File: config.mk
export PLATFORM = ihp-sg13g2
export DESIGN_NAME = alut_aging_engine13
export DESIGN_NICKNAME = d
export VERILOG_FILES = /design/src/rtl/alut_aging_engine13.sv
export SDC_FILE = /design/constraint.sdc
export NUM_CORES = 1
export LEC_CHECK = 0
export BUFFER_PORTS_ARGS = -buffer_cell sg13g2_buf_2
export CELL_PAD_IN_SITES_DETAIL_PLACEMENT = 0
export CELL_PAD_IN_SITES_GLOBAL_PLACEMENT = 1
export CORE_MARGIN = 20
export CORE_UTILIZATION = 45
export CTS_BUF_LIST = sg13g2_buf_8
export DETAILED_ROUTE_END_ITERATION = 10
export PLACE_DENSITY = 0.86
export SLEW_MARGIN = 25
export SYNTH_ARGS = -nofsm -noshare
export SYNTH_HDL_FRONTEND = slang
export SYNTH_SLANG_ARGS = --single-unit
File: constraint.sdc
create_clock -name pclk13 -period 4.7 [get_ports pclk13]
set_clock_uncertainty 0.1 [all_clocks]
set_input_delay 0.235 -clock pclk13 [delete_from_list [all_inputs] [get_ports pclk13]]
set_output_delay 0.235 -clock pclk13 [all_outputs]
set_load 0.02 [all_outputs]
File: src/rtl/alut_aging_engine13.sv
// Address-table aging engine: time base, single-entry age check and
// table-wide invalidation scans (aged / all / by port) over a memory port.
module alut_aging_engine13 #(
  parameter int unsigned ADDR_W = 8,
  parameter int unsigned TIME_W = 32,
  parameter int unsigned MAC_W  = 48,
  parameter int unsigned PORT_W = 2,
  localparam int unsigned DATA_W = 1 + TIME_W + PORT_W + MAC_W
) (
  input  logic              pclk13,
  input  logic              n_p_reset13,
  input  logic [2:0]        command,
  input  logic [7:0]        div_clk13,
  input  logic              check_age13,
  input  logic [TIME_W-1:0] last_accessed13,
  input  logic [TIME_W-1:0] best_bfr_age13,
  input  logic [PORT_W-1:0] inv_port13,
  input  logic              mem_gnt13,
  input  logic [DATA_W-1:0] mem_read_data13,
  output logic [TIME_W-1:0] curr_time13,
  output logic              mem_req13,
  output logic              mem_write13,
  output logic [ADDR_W-1:0] mem_addr13,
  output logic [DATA_W-1:0] mem_write_data13,
  output logic [MAC_W-1:0]  lst_inv_addr13,
  output logic [PORT_W-1:0] lst_inv_port13,
  output logic [ADDR_W:0]   inval_cnt13,
  output logic              age_confirmed13,
  output logic              age_ok13,
  output logic              inval_in_prog13,
  output logic              scan_done13,
  output logic              age_check_active13
);

  localparam logic [2:0] CMD_AGED = 3'b010;
  localparam logic [2:0] CMD_ALL  = 3'b011;
  localparam logic [2:0] CMD_PORT = 3'b100;

  localparam logic [ADDR_W-1:0] PTR_LAST = {ADDR_W{1'b1}};
  localparam logic [ADDR_W-1:0] PTR_ONE  = {{(ADDR_W-1){1'b0}}, 1'b1};
  localparam logic [ADDR_W:0]   CNT_ONE  = {{ADDR_W{1'b0}}, 1'b1};
  localparam logic [TIME_W-1:0] TIME_ONE = {{(TIME_W-1){1'b0}}, 1'b1};

  typedef enum logic [2:0] {S_IDLE, S_RD, S_RWAIT, S_EVAL, S_WR, S_CHK} state_t;
  typedef enum logic [1:0] {MODE_ALL, MODE_AGED, MODE_PORT} mode_t;

  state_t              state, state_nxt;
  mode_t               mode, mode_nxt;
  logic [ADDR_W-1:0]   ptr, ptr_nxt;
  logic [DATA_W-1:0]   entry, entry_nxt;
  logic [7:0]          div_cnt;

  logic [ADDR_W:0]     inval_cnt_nxt;
  logic [MAC_W-1:0]    lst_addr_nxt;
  logic [PORT_W-1:0]   lst_port_nxt;
  logic                in_prog_nxt, done_nxt, conf_nxt, ok_nxt, active_nxt;
  logic                req_nxt, wr_nxt;
  logic [ADDR_W-1:0]   addr_nxt;
  logic                advance;

  logic                entry_valid;
  logic [TIME_W-1:0]   entry_ts;
  logic [PORT_W-1:0]   entry_port;
  logic [MAC_W-1:0]    entry_mac;
  logic [TIME_W-1:0]   entry_elapsed;
  logic [TIME_W-1:0]   chk_elapsed;
  logic                entry_hit;

  assign mem_write_data13 = '0;

  // Field extraction and age arithmetic (modular elapsed time)
  assign entry_valid   = entry[DATA_W-1];
  assign entry_ts      = entry[MAC_W+PORT_W +: TIME_W];
  assign entry_port    = entry[MAC_W +: PORT_W];
  assign entry_mac     = entry[MAC_W-1:0];
  assign entry_elapsed = curr_time13 - entry_ts;
  assign chk_elapsed   = curr_time13 - last_accessed13;
  assign entry_hit     = entry_valid &&
                         (((mode == MODE_AGED) && (entry_elapsed >= best_bfr_age13)) ||
                          ((mode == MODE_PORT) && (entry_port == inv_port13)));

  // Time base: one tick every div_clk13+1 cycles
  always_ff @(posedge pclk13 or negedge n_p_reset13) begin
    if (!n_p_reset13) begin
      div_cnt     <= '0;
      curr_time13 <= '0;
    end else if (div_cnt == div_clk13) begin
      div_cnt     <= '0;
      curr_time13 <= curr_time13 + TIME_ONE;
    end else begin
      div_cnt     <= div_cnt + 8'd1;
    end
  end

  // State and registered outputs
  always_ff @(posedge pclk13 or negedge n_p_reset13) begin
    if (!n_p_reset13) begin
      state              <= S_IDLE;
      mode               <= MODE_ALL;
      ptr                <= '0;
      entry              <= '0;
      inval_cnt13        <= '0;
      lst_inv_addr13     <= '0;
      lst_inv_port13     <= '0;
      inval_in_prog13    <= 1'b0;
      scan_done13        <= 1'b0;
      age_confirmed13    <= 1'b0;
      age_ok13           <= 1'b0;
      age_check_active13 <= 1'b0;
      mem_req13          <= 1'b0;
      mem_write13        <= 1'b0;
      mem_addr13         <= '0;
    end else begin
      state              <= state_nxt;
      mode               <= mode_nxt;
      ptr                <= ptr_nxt;
      entry              <= entry_nxt;
      inval_cnt13        <= inval_cnt_nxt;
      lst_inv_addr13     <= lst_addr_nxt;
      lst_inv_port13     <= lst_port_nxt;
      inval_in_prog13    <= in_prog_nxt;
      scan_done13        <= done_nxt;
      age_confirmed13    <= conf_nxt;
      age_ok13           <= ok_nxt;
      age_check_active13 <= active_nxt;
      mem_req13          <= req_nxt;
      mem_write13        <= wr_nxt;
      mem_addr13         <= addr_nxt;
    end
  end

  // Next-state and next-output logic
  always_comb begin
    state_nxt     = state;
    mode_nxt      = mode;
    ptr_nxt       = ptr;
    entry_nxt     = entry;
    inval_cnt_nxt = inval_cnt13;
    lst_addr_nxt  = lst_inv_addr13;
    lst_port_nxt  = lst_inv_port13;
    in_prog_nxt   = inval_in_prog13;
    done_nxt      = 1'b0;
    conf_nxt      = 1'b0;
    ok_nxt        = 1'b0;
    req_nxt       = mem_req13;
    wr_nxt        = mem_write13;
    addr_nxt      = mem_addr13;
    advance       = 1'b0;

    case (state)
      S_IDLE: begin
        if ((command == CMD_ALL) || (command == CMD_AGED) || (command == CMD_PORT)) begin
          ptr_nxt       = '0;
          inval_cnt_nxt = '0;
          in_prog_nxt   = 1'b1;
          addr_nxt      = '0;
          req_nxt       = 1'b1;
          if (command == CMD_ALL) begin
            mode_nxt  = MODE_ALL;
            state_nxt = S_WR;
            wr_nxt    = 1'b1;
          end else begin
            mode_nxt  = (command == CMD_AGED) ? MODE_AGED : MODE_PORT;
            state_nxt = S_RD;
            wr_nxt    = 1'b0;
          end
        end else if (check_age13) begin
          state_nxt = S_CHK;
        end
      end
      S_RD: begin
        if (mem_gnt13) begin
          state_nxt = S_RWAIT;
          req_nxt   = 1'b0;
        end
      end
      S_RWAIT: begin
        entry_nxt = mem_read_data13;
        state_nxt = S_EVAL;
      end
      S_EVAL: begin
        if (entry_hit) begin
          state_nxt = S_WR;
          req_nxt   = 1'b1;
          wr_nxt    = 1'b1;
          addr_nxt  = ptr;
        end else begin
          advance = 1'b1;
        end
      end
      S_WR: begin
        if (mem_gnt13) begin
          inval_cnt_nxt = inval_cnt13 + CNT_ONE;
          if (mode != MODE_ALL) begin
            lst_addr_nxt = entry_mac;
            lst_port_nxt = entry_port;
          end
          req_nxt = 1'b0;
          wr_nxt  = 1'b0;
          advance = 1'b1;
        end
      end
      S_CHK: begin
        conf_nxt  = 1'b1;
        ok_nxt    = (chk_elapsed < best_bfr_age13);
        state_nxt = S_IDLE;
      end
      default: state_nxt = S_IDLE;
    endcase

    // Step to the next table entry or finish the scan
    if (advance) begin
      if (ptr == PTR_LAST) begin
        done_nxt    = 1'b1;
        in_prog_nxt = 1'b0;
        state_nxt   = S_IDLE;
        req_nxt     = 1'b0;
        wr_nxt      = 1'b0;
      end else begin
        ptr_nxt  = ptr + PTR_ONE;
        addr_nxt = ptr + PTR_ONE;
        req_nxt  = 1'b1;
        if (mode == MODE_ALL) begin
          state_nxt = S_WR;
          wr_nxt    = 1'b1;
        end else begin
          state_nxt = S_RD;
          wr_nxt    = 1'b0;
        end
      end
    end

    active_nxt = (state_nxt != S_IDLE);
  end

endmodule

======== After elaboration in Yosys (flattened, before gate mapping) ========
Cells that the tools add are included.
storage, ports and cells
  register bits after elaboration ......... 210
  bits in latches ......................... 0
  memory bits (writable) .................. 0
  ROM bits ................................ 0
  input port bits ......................... 164
  output and inout bits ................... 189
  word-level logic and storage cells ...... 110
  memories kept ........................... 0
operators by class
  add/sub/neg operators ................... 6
  $mul .................................... 0
  div/mod/pow operators ................... 0
  order comparisons ....................... 2
  eq/ne operators ......................... 19
  shift-type cells ........................ 0
  muxes and demuxes ....................... 47
  bitwise gates (word level) .............. 0
  reduce and logical (&&, ||, !) cells .... 19
operator list
  kind                                                 number
  2-to-1 mux 8 bit                                     9
  subtractor 32 bit                                    2
  adder 32 x 1 -> 32 bit, second input constant        1
  >= comparator 32 bit                                 1
  < comparator 32 bit                                  1
  2-to-1 mux 3 bit                                     8
  2-to-1 mux 1 bit                                     20
  2-to-1 mux 9 bit                                     2
  case mux 9 bit (2 select lines)                      1
  adder 8 x 1 -> 8 bit, second input constant          2
  case mux 8 bit (2 select lines)                      1
  case mux 3 bit (5 select lines)                      1
  equality test 3 x 2 -> 1 bit, second input constant  4
  adder 9 x 1 -> 9 bit, second input constant          1
  equality test 3 bit, second input constant           3
  != test 3 bit, second input constant                 3
  equality test 8 bit                                  1
  equality test 8 bit, second input constant           1
  AND reduction 4 bit                                  2
  nonzero test 4 bit                                   2
  case mux 1 bit (3 select lines)                      2
  AND reduction 3 bit                                  2
  2-to-1 mux 2 bit                                     2
  != test 2 bit, second input constant                 2
  other kinds (14)                                     19

======== Longest topological paths before layout ========
Gate-level depths: netlist of the first run.
  depth after elaboration ................. 9
  mapped depth ............................ 26

======== Worst setup path before layout of the first run ========
OpenSTA, ideal clock, no wires.
  path kind ............................... register -> register
  from .................................... register div_cnt[1]
  to ...................................... register curr_time13[31]
  setup time .............................. 0.126 ns
  data arrival time ....................... 3.123 ns
  required time ........................... 4.474 ns
  slack ................................... 1.350 ns
  cell stages (with the launch flop) ...... 27
  path buffers ............................ 9
  period minus slack after synthesis ...... 3.350 ns
  cell sequence ........................... dfrbpq_1 > buf_8 > xnor2_1 > nand4_1 > nor2_2 > and4_1 > buf_2 > nand4_1 > nor2_2 > and4_1 > buf_8 > and4_1 > buf_2 > and3_2 > buf_8 > nand3_1 > or2_1 > buf_4 > nor4_2 > and2_1 > buf_4 > and4_1 > buf_4 > and4_1 > buf_2 > nand4_1 > xnor2_1
RTL lines
  element                 line  RTL
  start, declared         51    logic [7:0] div_cnt;
  start signal, assigned  91    div_cnt <= div_cnt + 8'd1;
  end signal, assigned    89    curr_time13 <= curr_time13 + TIME_ONE;
  end, declared           20    output logic [TIME_W-1:0] curr_time13,

======== Worst setup path in the final report of the first run ========
  from .................................... register curr_time13[1]
  to ...................................... register mem_addr13[5]
between the ends
  longest elaborated chain between the ends .. 9
ends and longest elaborated chain
  element                          line  RTL
  subtractor 32 bit *              76    assign entry_elapsed = curr_time13 - entry_ts;
  >= comparator 32 bit *           79    (((mode == MODE_AGED) && (entry_elapsed >= best_bfr_age13)) ||
  logical AND 1 bit *              79
  logical OR 1 bit *               79
  logical AND 1 bit *              78    assign entry_hit = entry_valid &&
  2-to-1 mux 8 bit                 182   if (entry_hit) begin
  case mux 8 bit (2 select lines)  150   case (state)
  2-to-1 mux 8 bit                 213   if (ptr == PTR_LAST) begin
  2-to-1 mux 8 bit *               212   if (advance) begin
  via addr_nxt[5]                  58    logic [ADDR_W-1:0] addr_nxt;
  end signal, assigned             128   mem_addr13 <= addr_nxt;
  end, declared                    23    output logic [ADDR_W-1:0] mem_addr13,
The timed path passes the listed nets; every way through them passes the cells marked *.
A chain may end at the register's enable or synchronous reset.

==> results of run 1 <==
power breakdown:
group          switching [W]  internal, W  total (W)
Combinational        0.00131      0.00111    0.00243
Sequential          0.000329      0.00332    0.00365
Clock               0.000452     0.000535   0.000989
Total                0.00209      0.00497    0.00707
cell usage in the layout (no fill, tap or decap), drive strengths merged:
cell type	count
nor2b	76
dfrbpq	210
and3	19
a221oi	63
a21o	36
mux2	141
tielo	83
nand4	40
dlygate4sd3	3
antennanp	1
a21oi	99
nor3	69
nor4	20
nor2	132
nand3	73
o21ai	124
nand2	150
nand2b	89
and4	9
nand3b	13
xnor2	84
or3	7
xor2	40
or4	6
and2	36
a22oi	19
buf	395
or2	29
inv	79
registers in the layout, summed over array words and instances (netlist names), 2 cells and up:
signal / cells
inval_cnt13: 9
mode: 2
mem_addr13: 8
lst_inv_addr13: 48
div_cnt: 8
entry: 83
state: 3
curr_time13: 32
ptr: 8
lst_inv_port13: 2
critical path: cells and delay by family, from the launching register on:
kind                   cells  cell delay [ns]
AOI/OAI and AO/OA         11             2.19
DFF                        1             0.21
and+or+nand+nor            5             1.00
muxes                      1             0.24
buffers and inverters      1             0.14
stage by stage:
step	worst slack, ns	util	hold slack, ns	instances	cell area [um^2]
2_1_floorplan	1.350	-	0.1941	2037	28460
3_3_place_gp	0.8737	0.4778	0.1916	2104	29190
3_5_place_dp	0.7288	0.4778	0.2026	2104	29190
4_1_cts	0.6864	0.4914	0.007955	2142	30020
5_1_grt	0.2959	0.4921	0.003077	2145	30060
6_report	0.7128	0.4921	0.04105	2145	30060
final timing paths:
kind | end | from | slack, ns | cells past startpoint
min in group asynchronous | inval_cnt13[0] | n_p_reset13 | 0.12 | 1
worst max register to register | mem_addr13[5] | curr_time13[1] | 0.71 | 18
worst min register to register | inval_in_prog13 | inval_in_prog13 | 0.20 | 2
worst max-delay path | mem_addr13[5] | curr_time13[1] | 0.71 | 18
worst min-delay path | entry[53] | mem_read_data13[53] | 0.04 | 3
max in group asynchronous | entry[27] | n_p_reset13 | 3.14 | 6
cell type report:
class,count,area [um^2]
Sequential cell,210,10290
Tie cell,83,602.4
Clock inverter,3,16.33
Multi-Input combinational cell,1374,14780
Clock buffer,34,802.0
Antenna cell,1,5.443
Inverter,76,413.7
Fill cell,3630,31030
Timing Repair Buffer,364,3157
metal layers:
layer | routed length [um] | part of all wire
Metal3 | 28990 | 0.46
Metal5 | 15 | 0.00024
Metal4 | 1478 | 0.024
Metal2 | 32300 | 0.51
kinds of logic (layout without fill, tap and decap cells):
logic type,Yosys count,after routing,synth area share
compound gates,341,341,0.1296
xor+xnor,124,124,0.06458
buf+inv,370,477,0.1004
flops,210,210,0.3692
simple gates,768,768,0.2442
other cells,1,84,0.0002604
mux,141,141,0.09180
==> key figures, run 1 <==
Status
  – Status: finished, final reports clean

Placed design
  – Routability cong.: slightly above 0.6
  – HPWL Detailed: 52310 um
  – IO buf count: 269

Floorplan
  – DIE AREA: 83440 um^2
  – Core area: 61090 um^2
  – Die width: 288.9 um
  – Tapcells: 0
  – Num ports: 353
  – Die Ht: 288.9 um
  – Std cell rows: 65
  – Starting Density: 0.4562

Synth
  – Post-Syn Area: 27870 um^2
  – Top-count cell post-synth: buf_1
  – Synth Flop Type: dfrbpq_1
  – Top cells by count, synth: 237 x buf_1, 210 x dfrbpq_1, 150 x nand2_1, 141 x mux2_1, 130 x nor2_1
  – Top cells by area, synth: dfrbpq_1 37%, mux2_1 9.2%, buf_1 6.2%
  – Unique masters post-synth: 34
  – Synth area leader: dfrbpq_1
  – Yosys reg bits: 210
  – Yosys warns: 1
  – Mapped Cells: 1955
  – Post-synth top area share: 0.3692
  – Sequential element share of the synthesized area: 0.3692
  – Mean post-synth cell area: ~14 um^2

Timing
  – Worst Tran Pin Value: 0.7258 ns
  – Final setup viols: 0
  – Setup TNS: 0 ns
  – Max frequency: about 250 MHz
  – Slew Limit Headroom: 0.7105
  – Fin crit period: 3.987 ns
  – RSZ-0062 raised after global routing: false
  – Endpoints failing hold: 0
  – Period utilization: 0.8483
  – Max-fanout violation count: 0
  – Max Slew Vio Count: 0

Clocking
  – Resize count post-CTS: 0
  – Skew-Pair Late Insertion Delay: 0.28 ns
  – CTS Sinks: 210
  – H-tree depth: 2
  – Clk buf depth: 3
  – TritonCTS Buffers: 32
  – Hold-fix buffers, CTS: 1
  – CTS tree: done
  – Clock transition at the registers of the reported paths: roughly 0.030 ns
  – Buffer count from post-CTS setup fixing: 0
  – Root Driver: buf_8

Setup path
  – Startpoint types: flip-flop
  – Worst path max stage delay: between 0.3 and 0.4 ns
  – CP cell instances: buf_1, nand2b_1, a221oi_1, o21ai_1, and3_1, o21ai_1, a21o_1, nand3_1, a21oi_1, mux2_1, nor4_1, o21ai_1, a21oi_1, o21ai_1, a221oi_1, or2_1, a22oi_1, a21o_1
  – Worst Path Required: 4.75 ns
  – Cell mode on critical path: o21ai_1
  – CP max-delay cell: a21oi_1
  – Crit end category: flip-flop
  – Worst Path Arrival: between 4 and 5 ns
  – Critical path class: reg2reg
  – CP Max Fanout: 8

Power
  – Leak pwr: 2084 nW
  – PwrDens: 235.1 nW/um^2
  – VDD IR max: roughly 0.0065 V
  – Tot Pwr: 0.007067 W

Global route
  – Metal3 Track Usage GR: 0.1586
  – Metal2 Use GR: 0.2297
  – Largest net degree at the start of global routing: 9
  – Global Route Usage Sum: 0.09562
  – Grt Metal4 use: 0.001179
  – Vias in the first global route: 13880
  – First-pass GRT wire length: 95900 um
  – Top Usage Layer GRT: Metal2
  – Total grt overflow: 0
  – Initial antenna violation count: 1

Finish
  – Layout cell share with drive strength beyond 1: 0.1441
  – # nets final: 2305
  – Area growth syn-to-layout: 7.865%

Run
  – Max-Cap Viols: 0

Detailed routing
  – Post-route antenna net violation count: 0
  – 1st-iter DRT viols: 762
  – Drt wl/cell: 29.27 um
  – Via/cell ratio: 6.357
  – Routed wire length: approximately 63000 um
  – Via Count: ~14000
  – DRC: 0
  – Pre-antenna DRT Iters: 5

Hold path
  – Hold/Removal Path Class: in2reg
(Power assumes the default switching activity.)
==> run 2: changes to the inputs <==
- clock period: 4.7 -> 4 ns (I/O delays scaled with it)
==> key figures, run 2 (synthesized netlist as in run 1, its figures left out) <==
Status
  – Status: finished, final reports clean

Finish
  – Area occupied by multi-input gates: 14790 um^2
  – Layout cell share with drive strength beyond 1: 0.1419
  – Sequential Area: between 10000 and 15000 um^2
  – Largest reg by FF count: entry
  – Most frequent cells in the layout: 272 x buf_2, 210 x dfrbpq_1, 150 x nand2_1, 141 x mux2_1, 130 x nor2_1
  – # nets final: 2390
  – Layout fillers: around 3400
  – Ant diodes: 0
  – Area growth syn-to-layout: 12.45%
  – Biggest regs: entry: 83 flops, lst_inv_addr13: 48 flops, curr_time13: 32 flops
  – Finished layout cell area: 31340 um^2
  – Fin cells: 2227
  – Leading cell type in the layout, fill and taps excluded: buf_2
  – Max reg flops: 83

Run
  – Max-Cap Viols: 0

Power
  – VDD IR max: 0.006088 V
  – PwrDens: around 270 nW/um^2
  – Leak pwr: 2048 nW

Placed design
  – IO buf count: 269
  – Placed Cells: roughly 2100
  – Placed Instance Area: 29250 um^2
  – Routability cong.: about 0.62
  – HPWL Detailed: about 52000 um

Global route
  – Largest net degree at the start of global routing: 9
  – Total grt overflow: 0
  – Initial antenna violation count: 0
  – Vias in the first global route: around 14000
  – Global Route Usage Sum: 0.09678
  – First-pass GRT wire length: 96970 um

Clocking
  – H-tree depth: 2
  – Clk buf depth: 3
  – TritonCTS Buffers: 32
  – CTS tree: done
  – Clock transition at the registers of the reported paths: 0.03 ns
  – Skew-Pair Late Insertion Delay: ~0.28 ns
  – CTS Sinks: 210
  – Root Driver: buf_8

Detailed routing
  – Via/cell ratio: 6.292
  – DRC: 0
  – Via Count: 14010
  – Post-route antenna net violation count: 0
  – Routed wire length: 65030 um
  – 1st-iter DRT viols: around 940
  – Pre-antenna DRT Iters: 4
  – Drt wl/cell: 29.20 um

Setup path
  – Crit end category: flip-flop
  – CP Max Fanout: 5
  – Critical path class: reg2reg
  – Startpoint types: flip-flop
  – CP max-delay cell: and4_1
  – Worst Path Required: 4.05 ns
  – Worst path max stage delay: 0.25 ns
  – Worst Path Arrival: 3.67 ns
  – Cell mode on critical path: and4_1
  – CP cell instances: xnor2_1, nand4_1, nor2_2, and4_1, nand4_1, nor2_2, and4_1, and4_1, and3_2, nand3_1, or2_1, nor4_2, and2_1, and4_1, and4_1, nand4_1, xnor2_1

Floorplan
  – DIE AREA: 83440 um^2
  – Num ports: 353
  – Std cell rows: 65
  – Tapcells: 0
  – Core area: approximately 61000 um^2
  – Starting Density: 0.4562
  – Die width: slightly below 300 um
  – Die Ht: 288.9 um

Timing
  – Setup TNS: 0 ns
  – Worst Tran Pin Value: 0.5038 ns
  – Final setup viols: 0
  – Max Slew Vio Count: 0
  – Fin crit period: 3.623 ns
  – Max-fanout violation count: 0
  – Endpoints failing hold: 0
  – Slew Limit Headroom: 0.7991
  – RSZ-0062 raised after global routing: false
  – Period utilization: 0.9056
  – Worst hold slack: 0.03627 ns
  – Max frequency: 276.0 MHz

Hold path
  – Hold/Removal Path Class: in2async
## run 2: cell types whose count changed in the layout (fill, tap and decap cells not counted), sizes merged
cell         change
buf             +16
antennanp        -1
inv              -3
dlygate4sd3     +70
## run 2: cell type report
cell class	count	area share
Tie cell	83	0.01922
Timing Repair Buffer	449	0.1411
Inverter	76	0.01320
Clock buffer	35	0.02634
Multi-Input combinational cell	1374	0.4719
Sequential cell	210	0.3283
## run 2: metal layers
layer / vias to the layer above / routed length, um / GRT usage
Metal2: 6507 / 34130 / 0.2345
Metal4: 0 / 1610 / 0.0008204
Metal1: 7172 / - / -
Metal3: 333 / 29300 / 0.1593
Metal5: - / 0 / 0
## run 2: repair_timing
action                                 CTS  global route
resized for setup                        0             2
setup endpoints to repair                0            24
hold buffers                            51            22
setup buffers                            0             7
endpoints found under the hold margin   51            22
## run 2: critical path: cells and delay by family (launching register included)
kind / cells / cell delay (ns)
xor gates and xnor gates: 2 / 0.23
DFF: 1 / 0.24
and+or+nand+nor: 15 / 2.92
## run 2: report_power, final
group | total (W) | internal [W] | switching [W]
Clock | 0.00118 | 0.000644 | 0.000534
Sequential | 0.00431 | 0.00391 | 0.000404
Combinational | 0.00295 | 0.00136 | 0.00159
Total | 0.00844 | 0.00591 | 0.00252
## run 2: through the flow
step                      worst slack [ns]  power (W)  utilization
after floorplan                     0.6505   0.006451            -
after global placement              0.2746   0.007076       0.4787
after detailed placement            0.1149   0.007161       0.4787
after CTS                          0.09329   0.008374       0.5059
after global routing              0.009964   0.008867       0.5130
final                               0.3774   0.008436       0.5130
## run 2: path summary, 6_finish.rpt
check | startpoint | to | slack [ns] | cells after the start
worst max-delay path | div_cnt[1] | curr_time13[31] | 0.38 | 17
min in group pclk13 | mem_read_data13[64] | entry[64] | 0.04 | 2
worst min-delay path | n_p_reset13 | entry[7] | 0.04 | 1
worst min register to register | inval_in_prog13 | inval_in_prog13 | 0.21 | 2
worst max register to register | div_cnt[1] | curr_time13[31] | 0.38 | 17
max in group asynchronous | n_p_reset13 | ptr[5] | 2.72 | 5
